===== src/rtl/rtc_digit_encoder.sv =====
// rtc_digit_encoder: turns two glyph-tile selections (tens, then units)
// into one packed, range-checked BCD byte for the RTC write controller.
//
// Ports:
//   clk            system clock, all state on the rising edge
//   reset          asynchronous active-high reset
//   enable         block enable; when low, keys are ignored
//   key_valid      single-cycle strobe qualifying address_in/sel_address_in
//   address_in     glyph column within the selected bank
//   sel_address_in glyph bank select
//   clear          aborts the entry in progress (wins over keys/handshake)
//   bcd_out        packed BCD result {tens, units}, held outside OUT
//   bcd_valid      result available, held until bcd_ready
//   bcd_ready      consumer accept
//   tens_pending   tens digit held, waiting for the units digit
//   digit_error    one-cycle pulse on a rejected entry
//
// Optional feature: define RTC_ENCODER_TIMEOUT_EN to abandon a tens digit
// when no units key arrives within TIMEOUT_CYCLES cycles.

module rtc_digit_encoder #(
    parameter logic [7:0] MAX_VALUE      = 8'h59,
    parameter int         TIMEOUT_CYCLES = 50_000_000
) (
    input  logic       clk,
    input  logic       reset,
    input  logic       enable,
    input  logic       key_valid,
    input  logic [1:0] address_in,
    input  logic [3:0] sel_address_in,
    input  logic       clear,
    output logic [7:0] bcd_out,
    output logic       bcd_valid,
    input  logic       bcd_ready,
    output logic       tens_pending,
    output logic       digit_error
);

    typedef enum logic [1:0] {
        IDLE = 2'd0,
        TENS = 2'd1,
        OUT  = 2'd2
    } state_t;

    state_t     state;
    logic [3:0] tens;

    logic       key_ok;
    logic [3:0] key_digit;
    logic [7:0] packed_val;
    logic       in_range;
    logic       key_take;

    // Bad TIMEOUT_CYCLES would give a zero-width counter.
    if (TIMEOUT_CYCLES < 2) begin : g_bad_timeout
        $error("rtc_digit_encoder: TIMEOUT_CYCLES must be at least 2");
    end

`ifdef RTC_ENCODER_TIMEOUT_EN
    localparam int CW = $clog2(TIMEOUT_CYCLES);
    localparam logic [CW-1:0] LAST = CW'(TIMEOUT_CYCLES - 1);

    logic [CW-1:0] tmo_cnt;
    logic          tmo_hit;

    assign tmo_hit = (tmo_cnt == LAST);
`endif

    // Glyph tile -> digit.  Bank 4 holds 0-3, bank 5 holds 4-7 and the
    // first two columns of bank 6 hold 8 and 9; everything else is blank.
    always_comb begin
        key_ok    = 1'b0;
        key_digit = 4'd0;
        unique case (1'b1)
            (sel_address_in == 4'd4): begin
                key_ok    = 1'b1;
                key_digit = {2'b00, address_in};
            end
            (sel_address_in == 4'd5): begin
                key_ok    = 1'b1;
                key_digit = {2'b01, address_in};
            end
            (sel_address_in == 4'd6) && !address_in[1]: begin
                key_ok    = 1'b1;
                key_digit = {3'b100, address_in[0]};
            end
            default: begin
                key_ok    = 1'b0;
                key_digit = 4'd0;
            end
        endcase
    end

    assign packed_val = {tens, key_digit};
    assign in_range   = (packed_val <= MAX_VALUE);
    assign key_take   = enable && key_valid;

    always_ff @(posedge clk or posedge reset) begin
        if (reset) begin
            state        <= IDLE;
            tens         <= 4'd0;
            bcd_out      <= 8'h00;
            bcd_valid    <= 1'b0;
            tens_pending <= 1'b0;
            digit_error  <= 1'b0;
`ifdef RTC_ENCODER_TIMEOUT_EN
            tmo_cnt      <= '0;
`endif
        end else begin
            digit_error <= 1'b0;
`ifdef RTC_ENCODER_TIMEOUT_EN
            if (state == TENS) begin
                tmo_cnt <= tmo_cnt + 1'b1;
            end
`endif
            if (clear) begin
                // Silent abort: no error, result (if any) withdrawn.
                state        <= IDLE;
                bcd_valid    <= 1'b0;
                tens_pending <= 1'b0;
            end else begin
                unique case (state)
                    IDLE: begin
                        if (key_take) begin
                            if (key_ok) begin
                                tens         <= key_digit;
                                state        <= TENS;
                                tens_pending <= 1'b1;
`ifdef RTC_ENCODER_TIMEOUT_EN
                                tmo_cnt      <= '0;
`endif
                            end else begin
                                digit_error <= 1'b1;
                            end
                        end
                    end
                    TENS: begin
                        if (!enable) begin
                            state        <= IDLE;
                            tens_pending <= 1'b0;
                        end else if (key_valid) begin
                            // Units key beats a coincident timeout.
                            tens_pending <= 1'b0;
                            if (key_ok && in_range) begin
                                bcd_out   <= packed_val;
                                bcd_valid <= 1'b1;
                                state     <= OUT;
                            end else begin
                                digit_error <= 1'b1;
                                state       <= IDLE;
                            end
`ifdef RTC_ENCODER_TIMEOUT_EN
                        end else if (tmo_hit) begin
                            tens_pending <= 1'b0;
                            digit_error  <= 1'b1;
                            state        <= IDLE;
`endif
                        end
                    end
                    OUT: begin
                        // Keys are ignored until the result is taken.
                        if (bcd_ready) begin
                            bcd_valid <= 1'b0;
                            state     <= IDLE;
                        end
                    end
                    default: begin
                        state        <= IDLE;
                        bcd_valid    <= 1'b0;
                        tens_pending <= 1'b0;
                    end
                endcase
            end
        end
    end

endmodule

===== config.mk =====
export PLATFORM = asap7
export DESIGN_NAME = rtc_digit_encoder
export DESIGN_NICKNAME = d
export VERILOG_FILES = /design/src/rtl/rtc_digit_encoder.sv
export SDC_FILE = /design/constraint.sdc
export NUM_CORES = 1
export LEC_CHECK = 0
export BUFFER_PORTS_ARGS = -buffer_cell BUFx4_ASAP7_75t_R
export CELL_PAD_IN_SITES_DETAIL_PLACEMENT = 0
export CELL_PAD_IN_SITES_GLOBAL_PLACEMENT = 1
export CORE_MARGIN = 1.2
export CORE_UTILIZATION = 42
export CORNER = TC
export DETAILED_ROUTE_END_ITERATION = 16
export GPL_TIMING_DRIVEN = 0
export HOLD_SLACK_MARGIN = 10.0
export PLACE_DENSITY_LB_ADDON = 0.1
export REMOVE_ABC_BUFFERS = 1
export SETUP_SLACK_MARGIN = 5.0
export SLEW_MARGIN = 20
export SYNTH_ARGS = -nofsm -noshare
export SYNTH_HDL_FRONTEND = slang
export SYNTH_SLANG_ARGS = --single-unit

===== constraint.sdc =====
# times in ps, capacitances in fF
create_clock -name clk -period 230 [get_ports clk]
set_input_delay 46 -clock clk [delete_from_list [all_inputs] [get_ports clk]]
set_output_delay 46 -clock clk [all_outputs]
set_load 5 [all_outputs]

== Word-level counts from Yosys, hierarchy flattened ==
Cells that the tools add are included.

* Bitwise gates (word level): 1
* $lt $le $gt $ge: 1
* Equal/unequal tests: 14
* Muxes and demuxes: 29
* Reduce and logical (&&, ||, !) cells: 11

{| class="wikitable"
|+ Operators by type and width
! cell !! count
|-
| $ne A3 B3 Y1 const B || 6
|-
| $mux W1 || 17
|-
| $mux W2 || 7
|-
| $eq A4 B3 Y1 const B || 3
|-
| $pmux W4 S3 || 1
|-
| $reduce_and A4 Y1 || 3
|-
| $reduce_and A5 Y1 || 2
|-
| $le A8 B7 Y1 const B || 1
|-
| $pmux W1 S3 || 2
|-
| $pmux W2 S3 || 1
|-
| $ne A2 B2 Y1 const B || 2
|-
| $ne A4 B4 Y1 const B || 1
|-
| $logic_and A1 B1 Y1 || 3
|-
| $reduce_or A3 Y1 || 1
|-
| $eq A2 B1 Y1 const B || 1
|-
| $eq A2 B2 Y1 const B || 1
|-
| $logic_not A2 Y1 || 1
|-
| $pmux W1 S2 || 1
|-
| $logic_not A1 Y1 || 1
|-
| $not A1 Y1 || 1
|}

* Register bits: 17
* Logic and storage cells: 62
* Output and inout bits: 11

== Depth between registers and ports, before layout ==
Gate-level depths: netlist of run 1.

* Depth in word-level cells: 10
* Gate-level depth with buffers: 5

== Worst setup path after synthesis of run 1 ==
OpenSTA, ideal clock, no wires.

* Kind: reg2reg
* Start: register tens[2]
* End: register bcd_valid
* Arrival: 203.2 ps
* Required time: 209.7 ps
* Path buffers: 1
* Period minus slack after synthesis: 223.6 ps
* Stages on the path, launching flop included: 6
* Setup slack: 6.4 ps
* Cells stage by stage: DFFASRHQNx1 > OAI21x1 > OR4x1 > BUFx3 > NOR2x2 > OA211x2

* Word-level cells in the longest chain between the ends: 4

{| class="wikitable"
|+ RTL lines
! element !! RTL line !! RTL
|-
| start, declared || 46 || <nowiki>logic [3:0] tens;</nowiki>
|-
| start signal, assigned || 126 || <nowiki>tens <= key_digit;</nowiki>
|-
| $le A8 B7 Y1 || 95 || <nowiki>assign in_range = (packed_val <= MAX_VALUE);</nowiki>
|-
| $logic_and A1 B1 Y1 || 144 || <nowiki>if (key_ok && in_range) begin</nowiki>
|-
| $ne A3 B3 Y1 (no line) || - ||
|-
| $reduce_and A5 Y1 (no line) || - ||
|-
| end signal, assigned || 103 || <nowiki>bcd_valid <= 1'b0;</nowiki>
|-
| end signal, assigned || 146 || <nowiki>bcd_valid <= 1'b1;</nowiki>
|-
| end signal, assigned || 163 || <nowiki>bcd_valid <= 1'b0;</nowiki>
|-
| end, declared || 33 || <nowiki>output logic bcd_valid,</nowiki>
|}

Every way passes these cells.
A chain may end at the register's enable or synchronous reset.

== Final worst setup path of run 1 ==
* Start: register tens[3]
* End: register bcd_valid

Same word-level chain as after synthesis.

==> flow_results.org, run 1 <==
** Run status
- The flow ran to the end, and the final reports show no timing, DRC or antenna violations.

** Clocking
- Number of buffers created by CTS :: 3
- Clock tree buffer depth :: 2
- TritonCTS built the clock tree.
- Counting every sink on the clock net gives 17.
- At the later pin of the worst-skew pair, clock insertion delay measures 46 ps.
- CTS root buffer :: BUFx2_ASAP7_75t_R
- In this run the number of H-tree levels came out at 1.
- Clock-pin slew was measured on the worst setup and hold paths at 33 ps.
- Hold_buf cts :: 0

** Critical path
- R2r endpoint :: bcd_valid$_DFFE_PP0P_
- STA classifies the critical path startpoint as a flop.
- The worst setup path is captured at a flop.
- Top fanout value on the critical path :: 6
- For flop-to-flop paths, the worst setup slack is 8 ps.
- Data arrives at the worst endpoint at 251 ps.
- At the worst endpoint, the required time is 258 ps.
- In this run the critical register-to-register path is launched from tens[3]$_DFFE_PP0P_.
- Critical path start-end classification :: flop to flop
- Worst r2r path cells :: 4

** Synth
- Most area-hungry cell type in the Yosys netlist :: DFFASRHQNx1_ASAP7_75t_R
- Share of the synthesized area in the top cell type :: 50.1%
- Sequential fraction of the synthesis area :: 50.1%
- Synthesis produced a netlist whose cell count is 93.
- Number of synthesis warnings :: 1
- Synthesis inferred 17 register bits.
- After synthesis, the cell types taking the most area are DFFASRHQNx1_ASAP7_75t_R (50%), INVx1_ASAP7_75t_R (7.8%), OAI21x1_ASAP7_75t_R (6.3%), AOI21x1_ASAP7_75t_R (5.4%), OR3x1_ASAP7_75t_R (4.8%).
- Summing every instance area after synthesis gives 12.9 um2.
- Number of distinct library cells after synthesis :: 21
- Averaged over all synthesized cells, the footprint is 0.138 um2.

** Pwr
- Part of the power in combinational logic :: 24.3%
- Dividing total power by cell area gives a power density of 9090 nW/um2.
- Clk pwr share :: 27.8%
- IR analysis of the VDD net gives a maximum drop of 4.19 mV.
- For this design the static power due to leakage is 14.5 nW.
- After layout, the design draws a total of 0.162 mW.
- Total net switching power :: 0.0544 mW
- In this run, flip-flops and latches consume 47.9% of the power.
- In this run switching power makes up 33.6% of total power.
- Internal power comes to 0.107 mW.

** Detailed routing
- In this run the remaining antenna-violating nets after routing total 0.
- DR iter-0 viols :: 14
- Via density :: 5.56
- Post-detailed-route DRC marker count :: 0
- The final route contains 1001 vias.
- DR WL/cell :: 1.36 um
- Router iterations before antenna repair :: 2
- Final WL :: 245 um

** Placement
- Worst setup timing slack at the placement stage :: -39.4 ps
- Number of placed instances, taps included :: 167
- Once detailed placement completed, the half-perimeter wirelength came to 187 um.
- At the end of routability-driven placement, the weighted congestion stood at 0.466.
- Total cell area at the placement stage :: 16.7 um2
- Count of port buffers added during placement :: 22

** Final layout
- Final non-filler cell total :: 180
- Area growth from synthesis to layout :: 38.4%
- Proportion of layout cells with a drive suffix above 1 :: 31.7%
- 0 antenna diodes ended up in the layout.
- Once layout is complete, the utilization of the core stands at 63.6%.
- Number of nets in the layout :: 155
- Post-layout instance area :: 17.8 um2

** Timing
- Achievable frequency :: 4.50 GHz
- Time the worst path needs with I/O delays and setup :: 222 ps
- Worst clock skew :: 4.83 ps
- Setup violations remaining at the end of the flow were counted as 0.
- Hold is met by 22.9 ps.
- Tcrit/Tclk final :: 96.6%
- Total count of hold-check failures in the final report :: 0
- Setup repair after global routing could not meet its margin everywhere.
- Worst-case headroom to the max-slew limit :: 57.2%
- TNS Setup :: 0 ps
- Setup slack closes at 7.82 ps.
- Transition time at the pin with the least slew margin :: 137 ps
- The number of pins with negative max-slew slack in the final report is 0.

** Worst hold path
- Tightest Hold Check Type :: primary input to flop
- The startpoint identified for the worst hold timing path is enable.
- Worst Hold Depth :: 2
- For hold timing, the worst endpoint is digit_error$_DFF_PP0_.

** Floorplan
- The die is 7.93 um tall.
- 23 I/O pins were placed.
- Row generation in the floorplan step produced 19 rows.
- The die covers 62.9 um2.
- For this configuration, the core starts out at a cell density of 46.0%.
- Area of the placeable core :: 28.0 um2
- Horizontal die dimension :: 7.93 um

** Global routing
- In the global route stage, overall resource usage came out at 4.96%.
- Entering global routing, the biggest net connects 18 pins.
- The first global-routing pass estimated 393 um of wire.
- After global routing the overflow that remains totals 0.
- Number of global-route vias before repair :: 901

** Run
- The tool flagged a number of max-cap violations equal to 0.
layout make-up:
cell class | instances | area, um2
fillers | 168 | 10.2
flip-flops and latches | 17 | 6.44
multi-input cells | 51 | 5.25
repair buffers | 30 | 2.95
well taps | 38 | 1.11
inverters | 23 | 1.01
tie cells | 17 | 0.744
clock buffers | 3 | 0.219
clock inverters | 1 | 0.0875
critical path, cell delays in order (launching register included):
cell                     delay (ps)
DFFASRHQNx1_ASAP7_75t_R          70
OAI21x1_ASAP7_75t_R              21
OR4x2_ASAP7_75t_R                59
NOR2x2_ASAP7_75t_R               22
OA211x2_ASAP7_75t_R              31
cells by family after synthesis:
logic type	synth area share [%]
and+or+nand+nor	19.6
buffers and inverters	9.64
AOI/OAI and AO/OA	20.3
DFF	50.1
other	0.340
routing by layer:
metal / track usage, % / wire, um / up-vias
M1: - / - / 396
M2: 11.3 / 92 / 533
M4: 2.39 / 29 / 11
M7: 0 / 0 / -
M5: 2.17 / 11 / 0
M3: 8.70 / 113 / 61
M6: 0 / 0 / 0
cell usage after synthesis (all sizes together):
cell and count:
OA211 2, AOI21 6, OR4 4, OR5 2
OR3 7, AND2 1, NAND2 1, AND4 2
AND5 1, OA21 5, AO21 4, NOR2 2
BUF 2, TIEHI 1, OAI21 7, INV 23
AND3 6, DFFASRHQN 17
sequential cells by signal, summed over array words and instances, names as in the netlist:
name          cells
bcd_out           8
tens              4
state             2
bcd_valid         1
digit_error       1
tens_pending      1
cell usage in the layout, fill, tap and decap left out:
cell,netlist,layout
AND2x2_ASAP7_75t_R,1,1
AND3x1_ASAP7_75t_R,6,6
AND4x1_ASAP7_75t_R,2,2
AND5x1_ASAP7_75t_R,1,1
AO21x1_ASAP7_75t_R,4,4
AOI21x1_ASAP7_75t_R,6,6
BUFx2_ASAP7_75t_R,0,3
BUFx3_ASAP7_75t_R,1,8
BUFx4_ASAP7_75t_R,0,22
DFFASRHQNx1_ASAP7_75t_R,17,17
INVx1_ASAP7_75t_R,23,23
INVx4_ASAP7_75t_R,0,1
NAND2x1_ASAP7_75t_R,1,1
NOR2x1_ASAP7_75t_R,1,1
NOR2x2_ASAP7_75t_R,1,1
OA211x2_ASAP7_75t_R,2,2
OA21x2_ASAP7_75t_R,5,5
OAI21x1_ASAP7_75t_R,7,7
OR3x1_ASAP7_75t_R,7,7
OR4x1_ASAP7_75t_R,4,4
OR4x2_ASAP7_75t_R,0,1
OR5x1_ASAP7_75t_R,1,1
OR5x2_ASAP7_75t_R,1,1
TIEHIx1_ASAP7_75t_R,1,17
worst max path at each step:
| stage | start | end | depth (start not counted) |
|---|---|---|---|
| floorplan | tens[2]$_DFFE_PP0P_ | bcd_valid$_DFFE_PP0P_ | 4 |
| global placement | sel_address_in[0] | bcd_valid$_DFFE_PP0P_ | 5 |
| detailed placement | sel_address_in[0] | bcd_valid$_DFFE_PP0P_ | 5 |
| CTS | tens[3]$_DFFE_PP0P_ | bcd_valid$_DFFE_PP0P_ | 4 |
| global route | tens[3]$_DFFE_PP0P_ | bcd_valid$_DFFE_PP0P_ | 4 |
| finish | tens[3]$_DFFE_PP0P_ | bcd_valid$_DFFE_PP0P_ | 4 |
power groups by stage:
stage / Combinational, mW / Clock [mW] / Sequential [mW]
floorplan: 0.0177 / 0 / 0.0809
global placement: 0.0278 / 0 / 0.0813
detailed placement: 0.0280 / 0 / 0.0816
CTS: 0.0363 / 0.0460 / 0.0769
global route: 0.0413 / 0.0486 / 0.0780
finish: 0.0393 / 0.0450 / 0.0774
timing repair:
action	CTS	global route
setup endpoints to repair	10	1
setup buffers	6	2
pin swaps	1	1
gates resized for setup	1	0
cloned	0	1
(Power assumes the default switching activity.)
==> run 2: changes to the inputs <==
- CORE_UTILIZATION: 42 -> 43
- CTS_BUF_LIST: default -> BUFx8_ASAP7_75t_R
==> flow_results.org, run 2 (synthesized netlist as in run 1, its figures left out) <==
** Run status
- Run status :: complete, no violations (unchanged)

** Detailed routing
- Post-detailed-route DRC marker count :: 0 (unchanged)
- The starting DRC count in detailed routing is 31 (was 14).
- Final WL :: 245 um (unchanged)
- Via density :: 5.56 (about the same)
- The number of routed nets with antenna violations was 0 (unchanged).
- The length of the first detailed-routing pass in iterations is 2 (unchanged).
- The routed length per instance is 1.38 um (was 1.36 um).
- Via count :: 990 (was 1001)

** Floorplan
- The initial core utilization came to 46.4% (was 46.0%).
- Number of placement rows :: 19 (unchanged)
- The die boundary width is 7.87 um (was 7.93 um).
- Area of the die :: 61.9 um2 (was 62.9 um2)
- The core area was 27.7 um2 (was 28.0 um2).
- The top-level I/O count is 23 (unchanged).
- The vertical extent of the die is 7.87 um (was 7.93 um).

** Clocking
- The buffer cell driving the clock tree root is BUFx8_ASAP7_75t_R (was BUFx2_ASAP7_75t_R).
- The clock insertion delay at the later pin of the skew report came to 44 ps (was 46 ps).
- The maximum number of buffers from clock root to sink came to 2 (unchanged).
- The number of buffers inserted for hold repair after clock tree synthesis is 0 (unchanged).
- Htree depth :: 1 (unchanged)
- The clock-pin slew on the worst setup and hold paths was 13 ps (was 33 ps).
- The clock buffer count from CTS came to 3 (unchanged).
- The number of sinks driven by the clock tree was 17 (unchanged).
- CTS tree :: done (unchanged)

** Worst hold path
- Endpoint, Worst Hold :: digit_error$_DFF_PP0_ (unchanged)
- The class of the worst hold path was primary input to flop (unchanged).
- Hold path start :: enable (unchanged)
- Worst Hold Depth :: 2 (unchanged)

** Global routing
- Global route total overflow :: 0 (unchanged)
- Global-route usage over all layers :: 5.38% (was 4.96%)
- Global-route wire length before repair :: 425 um (was 393 um)
- The largest net degree at the start of global routing came to 18 (unchanged).
- Number of global-route vias before repair :: 957 (was 901)

** Critical path
- Top fanout value on the critical path :: 6 (unchanged)
- The total buffers and inverters traversed by the critical path is 1 (was 0).
- FF-to-FF setup slack :: 14 ps (was 8 ps)
- Slowest Stage Delay on Critical Path :: 70 ps (about the same)
- CP max-delay cell :: DFFASRHQNx1_ASAP7_75t_R (unchanged)
- The worst setup path category is flop to flop (unchanged).
- Sequence of cells on the critical path :: INVx2 > OR4x2 > NOR2x2 > OA211x2 (was OAI21x1 > OR4x2 > NOR2x2 > OA211x2)
- CP Launch Type :: flop (unchanged)
- Worst r2r path cells :: 4 (unchanged)
- The end of the worst register-to-register path is bcd_valid$_DFFE_PP0P_ (unchanged).
- The critical register-to-register path startpoint is state[1]$_DFFE_PP0P_ (was tens[3]$_DFFE_PP0P_).
- Data arrival time at the worst-slack endpoint :: 243 ps (was 251 ps)
- Endpoint required time on the critical path :: 257 ps (was 258 ps)
- Kind of cell adding the most delay to the critical path :: simple AND/OR/NAND/NOR gates (unchanged)
- The type of element capturing the critical path is a flop (unchanged).

** Final layout
- Number of nets in the layout :: 153 (was 155)
- Number of filler cells placed in the layout :: 160 (was 168)
- The most common cell after layout, fill and taps aside is INVx1_ASAP7_75t_R (unchanged).
- Registers with the highest flip-flop counts: bcd_out (8), tens (4), state (2) (unchanged).
- Antenna fix cells :: 0 (unchanged)
- The top register by number of flip-flops is bcd_out (unchanged).
- Area growth from synthesis to layout :: 39.2% (was 38.4%)
- Proportion of layout cells with a drive suffix above 1 :: 30.7% (was 31.7%)
- Max FFs per register :: 8 (unchanged)
- Top library cells by usage in the layout, fill and taps aside: INVx1_ASAP7_75t_R (23), BUFx4_ASAP7_75t_R (22), DFFASRHQNx1_ASAP7_75t_R (17), TIEHIx1_ASAP7_75t_R (17) (was INVx1_ASAP7_75t_R (23), BUFx4_ASAP7_75t_R (22), DFFASRHQNx1_ASAP7_75t_R (17), TIEHIx1_ASAP7_75t_R (17), BUFx3_ASAP7_75t_R (8)).

** Placement
- Count of port buffers added during placement :: 22 (unchanged)
- Worst setup timing slack at the placement stage :: -40.2 ps (was -39.4 ps)
- The placer's final routability congestion estimate is 0.478 (was 0.466).
- The sum of net half-perimeters after detailed placement is 191 um (was 187 um).

** Run
- Maximum capacitance violations :: 0 (unchanged)

** Timing
- Setup repair after global routing missed its margin: no (was yes).
- Transition time at the pin with the least slew margin :: 142 ps (was 137 ps)
- The clock period minus final worst setup slack is 216 ps (was 222 ps).
- Achievable frequency :: 4.63 GHz (was 4.50 GHz)
- The number of pins with negative max-slew slack in the final report was 0 (unchanged).
- The number of setup violations in the final report came to 0 (unchanged).
- Tcrit/Tclk final :: 93.9% (was 96.6%)
- The largest clock skew in the final design is 1.63 ps (was 4.83 ps).
- The headroom to the max-slew limit came to 55.6% (was 57.2%).
- Total count of hold-check failures in the final report :: 0 (unchanged)
- The slack of the critical path was 14.1 ps (was 7.82 ps).

** Pwr
- LEAKAGE :: 14.7 nW (was 14.5 nW)
- Pwr Total :: 0.187 mW (was 0.162 mW)
- Worst IR drop on VDD :: 4.96 mV (was 4.19 mV)
- Pwr/cell area :: 10400 nW/um2 (was 9090 nW/um2)
[run 2: cell types whose count changed in the layout (fill, tap and decap cells not counted), sizes merged]
cell and change:
BUF -2
[run 2: report_power, final]
part | switching [mW] | leakage, nW | total (mW) | internal (mW)
registers | 0.00395 | 2.97 | 0.0779 | 0.0739
clock network | 0.0270 | 0.742 | 0.0720 | 0.0451
logic | 0.0201 | 11.0 | 0.0371 | 0.0170
[run 2: worst max-delay path by stage]
stage                               startpoint               endpoint  slack (ps)  cells after the start
after floorplan            tens[2]$_DFFE_PP0P_  bcd_valid$_DFFE_PP0P_          -3                      4
after global placement       sel_address_in[0]  bcd_valid$_DFFE_PP0P_         -39                      5
after detailed placement         address_in[1]  bcd_valid$_DFFE_PP0P_         -40                      5
after CTS                 state[1]$_DFFE_PP0P_  bcd_valid$_DFFE_PP0P_           8                      4
after global routing      state[1]$_DFFE_PP0P_  bcd_valid$_DFFE_PP0P_           6                      4
final                     state[1]$_DFFE_PP0P_  bcd_valid$_DFFE_PP0P_          14                      4
[run 2: metal layers]
metal / part of all wire, % / up-vias / wire length [um] / GRT usage [%]
M1: - / 392 / - / -
M2: 38 / 534 / 92 / 12.2
M3: 47 / 52 / 116 / 10.1
M4: 10 / 12 / 25 / 2.13
M5: 4.1 / 0 / 10 / 2.19
M6: 0 / 0 / 0 / 0
M7: 0 / - / 0 / 0
[run 2: cell type report]
class / count / area [um2] / share of cell area [%]
inverters: 23 / 1.02 / 5.70
repair buffers: 28 / 2.77 / 15.5
multi-input cells: 51 / 5.25 / 29.3
clock buffers: 3 / 0.525 / 2.93
flip-flops and latches: 17 / 6.44 / 36.0
clock inverters: 1 / 0.0437 / 0.244
well taps: 38 / 1.11 / 6.19
tie cells: 17 / 0.744 / 4.15
[run 2: repair_timing]
action | CTS | global route
gates cloned | 1 | 0
setup buffers | 5 | 1
setup endpoints to repair | 9 | 5
pin swaps | 1 | 0
gates resized for setup | 1 | 1
[run 2: stage by stage]
stage	std cells	hold slack [ps]	cell area [um2]	TNS (ps)	utilization, %
floorplan	107	47.8	13.3	-3.02	-
finish	178	29.4	17.9	0	64.6
detailed placement	167	57.0	16.7	-258	60.2
global route	178	29.4	17.9	0	64.6
CTS	177	29.4	17.8	0	64.3
global placement	167	56.4	16.7	-245	60.2
==> run 3: changes to the inputs <==
- CORE_MARGIN: 1.2 -> default
- CORE_UTILIZATION: 43 -> 47
- clock period: 230 -> 250 ps (I/O delays scaled with it)
==> flow_results.org, run 3 (synthesized netlist as in run 1, its figures left out) <==
** Critical path
- The startpoint of the worst setup timing path is state[1]$_DFFE_PP0P_ (unchanged).
- FF-to-FF setup slack :: 17 ps (was 14 ps)
- Top fanout value on the critical path :: 9 (was 6)
- The signal arrival time at the worst endpoint came to 260 ps (was 243 ps).
- CP Launch Type :: flop (unchanged)
- Critical path start-end classification :: flop to flop (unchanged)
- Critical path destination :: bcd_valid$_DFFE_PP0P_ (unchanged)
- The end of the worst register-to-register path is bcd_valid$_DFFE_PP0P_ (unchanged).
- Worst r2r path cells :: 4 (unchanged)
- The type of element capturing the critical path was a flop (unchanged).
- Reg-to-reg critical path startpoint :: state[1]$_DFFE_PP0P_ (unchanged)
- Endpoint required time on the critical path :: 278 ps (was 257 ps)

** Placement
- The placer's final routability congestion estimate is 0.471 (was 0.478).
- The sum of net half-perimeters after detailed placement was 191 um (about the same).
- The placed cell area is 16.7 um2 (unchanged).
- Count of port buffers added during placement :: 22 (unchanged)
- The post-placement worst setup slack came to -24.2 ps (was -40.2 ps).

** Detailed routing
- The number of routed nets with antenna violations was 0 (unchanged).
- The via total after detailed routing was 980 (was 990).
- The starting DRC count in detailed routing came to 32 (was 31).
- DR WL/cell :: 1.33 um (was 1.38 um)
- Final WL :: 230 um (was 245 um)
- The mean number of vias per cell was 5.66 (was 5.56).
- Post-detailed-route DRC marker count :: 0 (unchanged)
- The length of the first detailed-routing pass in iterations was 3 (was 2).

** Timing
- Setup repair after global routing missed its margin :: no (unchanged)
- Tcrit/Tclk final :: 93.0% (was 93.9%)
- Total count of hold-check failures in the final report :: 0 (unchanged)
- Setup-failing EPs final :: 0 (unchanged)
- Time the worst path needs with I/O delays and setup :: 233 ps (was 216 ps)
- Worst clock skew :: 2.02 ps (was 1.63 ps)
- The headroom to the max-slew limit was 56.3% (was 55.6%).
- The slack of the critical path came to 17.5 ps (was 14.1 ps).
- The pin slew with the least headroom to its limit is 140 ps (was 142 ps).
- Achievable frequency :: 4.30 GHz (was 4.63 GHz)
- The number of pins with negative max-slew slack in the final report came to 0 (unchanged).

** Pwr
- The power share of the clock group came to 41.7% (was 38.5%).
- The combinational power share came to 15.1% (was 19.9%).
- The net switching component of the power came to 0.0488 mW (was 0.0510 mW).
- Pwr Total :: 0.171 mW (was 0.187 mW)
- The worst vdd rail ir drop came to 4.77 mV (was 4.96 mV).
- Part of the total power dissipated in sequential elements :: 43.2% (was 41.6%)
- Pwr/cell area :: 9760 nW/um2 (was 10400 nW/um2)
- The static leakage is 14.1 nW (was 14.7 nW).
- Switching power as a share of total power :: 28.6% (was 27.3%)
- The internal portion of total power is 0.122 mW (was 0.136 mW).

** Clocking
- Hold_buf cts :: 0 (unchanged)
- Clock-pin slew reported for the worst setup and hold paths after clock tree synthesis :: 14 ps (was 13 ps)
- The clock buffer count from CTS is 3 (unchanged).
- CTS root buffer :: BUFx8_ASAP7_75t_R (unchanged)
- Skew-Pair Late Insertion Delay :: 44 ps (about the same)
- The maximum number of buffers from clock root to sink was 2 (unchanged).
- Number of clock sinks :: 17 (unchanged)
- CTS tree :: done (unchanged)
- The number of H-tree levels came to 1 (unchanged).

** Worst hold path
- The startpoint of the lowest-slack hold path was enable (unchanged).
- The class of the worst hold path is primary input to flop (unchanged).

** Final layout
- Registers with the highest flip-flop counts :: bcd_out (8), tens (4), state (2) (unchanged)
- The most common cell after layout, fill and taps aside is INVx1_ASAP7_75t_R (unchanged).
- The layout cell share with drive strength beyond 1 came to 28.9% (was 30.7%).
- Max FFs per register :: 8 (unchanged)
- Register bank with the most flops :: bcd_out (unchanged)
- The design area came to 17.5 um2 (was 17.9 um2).
- Top library cells by usage in the layout, fill and taps aside: INVx1_ASAP7_75t_R (23), BUFx4_ASAP7_75t_R (22), DFFASRHQNx1_ASAP7_75t_R (17), TIEHIx1_ASAP7_75t_R (17) (unchanged).
- The number of nets in the layout is 148 (was 153).
- Number of filler cells placed in the layout :: 157 (was 160)
- The relative area change from synthesis to final layout came to 35.9% (was 39.2%).
- Antenna fix cells :: 0 (unchanged)

** Global routing
- The number of global-route vias before repair came to 979 (was 957).
- Global-route wire length before repair :: 391 um (was 425 um)
- The total routing usage reported by global routing came to 5.89% (was 5.38%).
- Global route total overflow :: 0 (unchanged)
- The largest net degree at the start of global routing is 18 (unchanged).

** Floorplan
- The die footprint was 52.3 um2 (was 61.9 um2).
- The die boundary width is 7.23 um (was 7.87 um).
- Number of placement rows :: 19 (unchanged)
- Initial core utilization :: 48.4% (was 46.4%)
- The top-level I/O count came to 23 (unchanged).
- The vertical extent of the die came to 7.23 um (was 7.87 um).
- Area of the placeable core :: 26.6 um2 (was 27.7 um2)

** Run status
- Run status :: complete, no violations (unchanged)

** Run
- Maximum capacitance violations :: 0 (unchanged)
-- run 3: stage by stage --
step	util, %	TNS [ps]	hold WS [ps]	cells
final	65.7	0	33.5	173
after global routing	65.7	0	33.6	173
after CTS	65.7	0	33.5	173
after detailed placement	62.7	-99.4	57.3	167
after global placement	62.7	-89.5	56.4	167
after floorplan	-	0	51.8	107
-- run 3: worst min-delay path by stage --
stage | to | depth (start not counted) | slack, ps
floorplan | digit_error$_DFF_PP0_ | 1 | 52
global placement | bcd_out[2]$_DFFE_PP0P_ | 1 | 56
detailed placement | bcd_out[2]$_DFFE_PP0P_ | 1 | 57
CTS | digit_error$_DFF_PP0_ | 2 | 33
global route | digit_error$_DFF_PP0_ | 2 | 34
finish | digit_error$_DFF_PP0_ | 2 | 34
-- run 3: final cells by class --
cell class / instances / area [um2] / area share, %
tie: 17 / 0.744 / 4.25
timing repair buffer: 24 / 2.42 / 13.8
clock inverter: 1 / 0.0875 / 0.500
inverter: 23 / 1.01 / 5.75
sequential: 17 / 6.44 / 36.9
clock buffer: 3 / 0.525 / 3.00
multi-input combinational: 50 / 5.15 / 29.4
tap: 38 / 1.11 / 6.34
-- run 3: what timing repair did --
item | 4_1_cts | 5_1_grt
pin swaps | 0 | 0
endpoints found under the setup margin | 3 | 5
setup buffers | 2 | 0
gates resized for setup | 0 | 1
-- run 3: metal layers --
metal / vias to the layer above / share of wire [%] / GRT usage (%) / routed length [um]
M4: 12 / 11 / 2.68 / 26
M1: 379 / - / - / -
M5: 0 / 3.9 / 2.74 / 9
M3: 50 / 50 / 11.7 / 114
M6: 0 / 0 / 0 / 0
M2: 539 / 35 / 11.9 / 80
M7: - / 0 / 0 / 0
-- run 3: power by group through the flow --
stage	Sequential [mW]	Combinational, mW	Clock, mW
finish	0.0737	0.0258	0.0711
global placement	0.0748	0.0255	0
CTS	0.0738	0.0258	0.0714
global route	0.0740	0.0271	0.0745
detailed placement	0.0752	0.0257	0
floorplan	0.0744	0.0163	0
-- run 3: worst max-delay path, cell delays in order, from the launching register on --
cell and delay, ps:
DFFASRHQNx1_ASAP7_75t_R 67, INVx1_ASAP7_75t_R 23, OR4x2_ASAP7_75t_R 65, NOR2x2_ASAP7_75t_R 27
OA211x2_ASAP7_75t_R 33
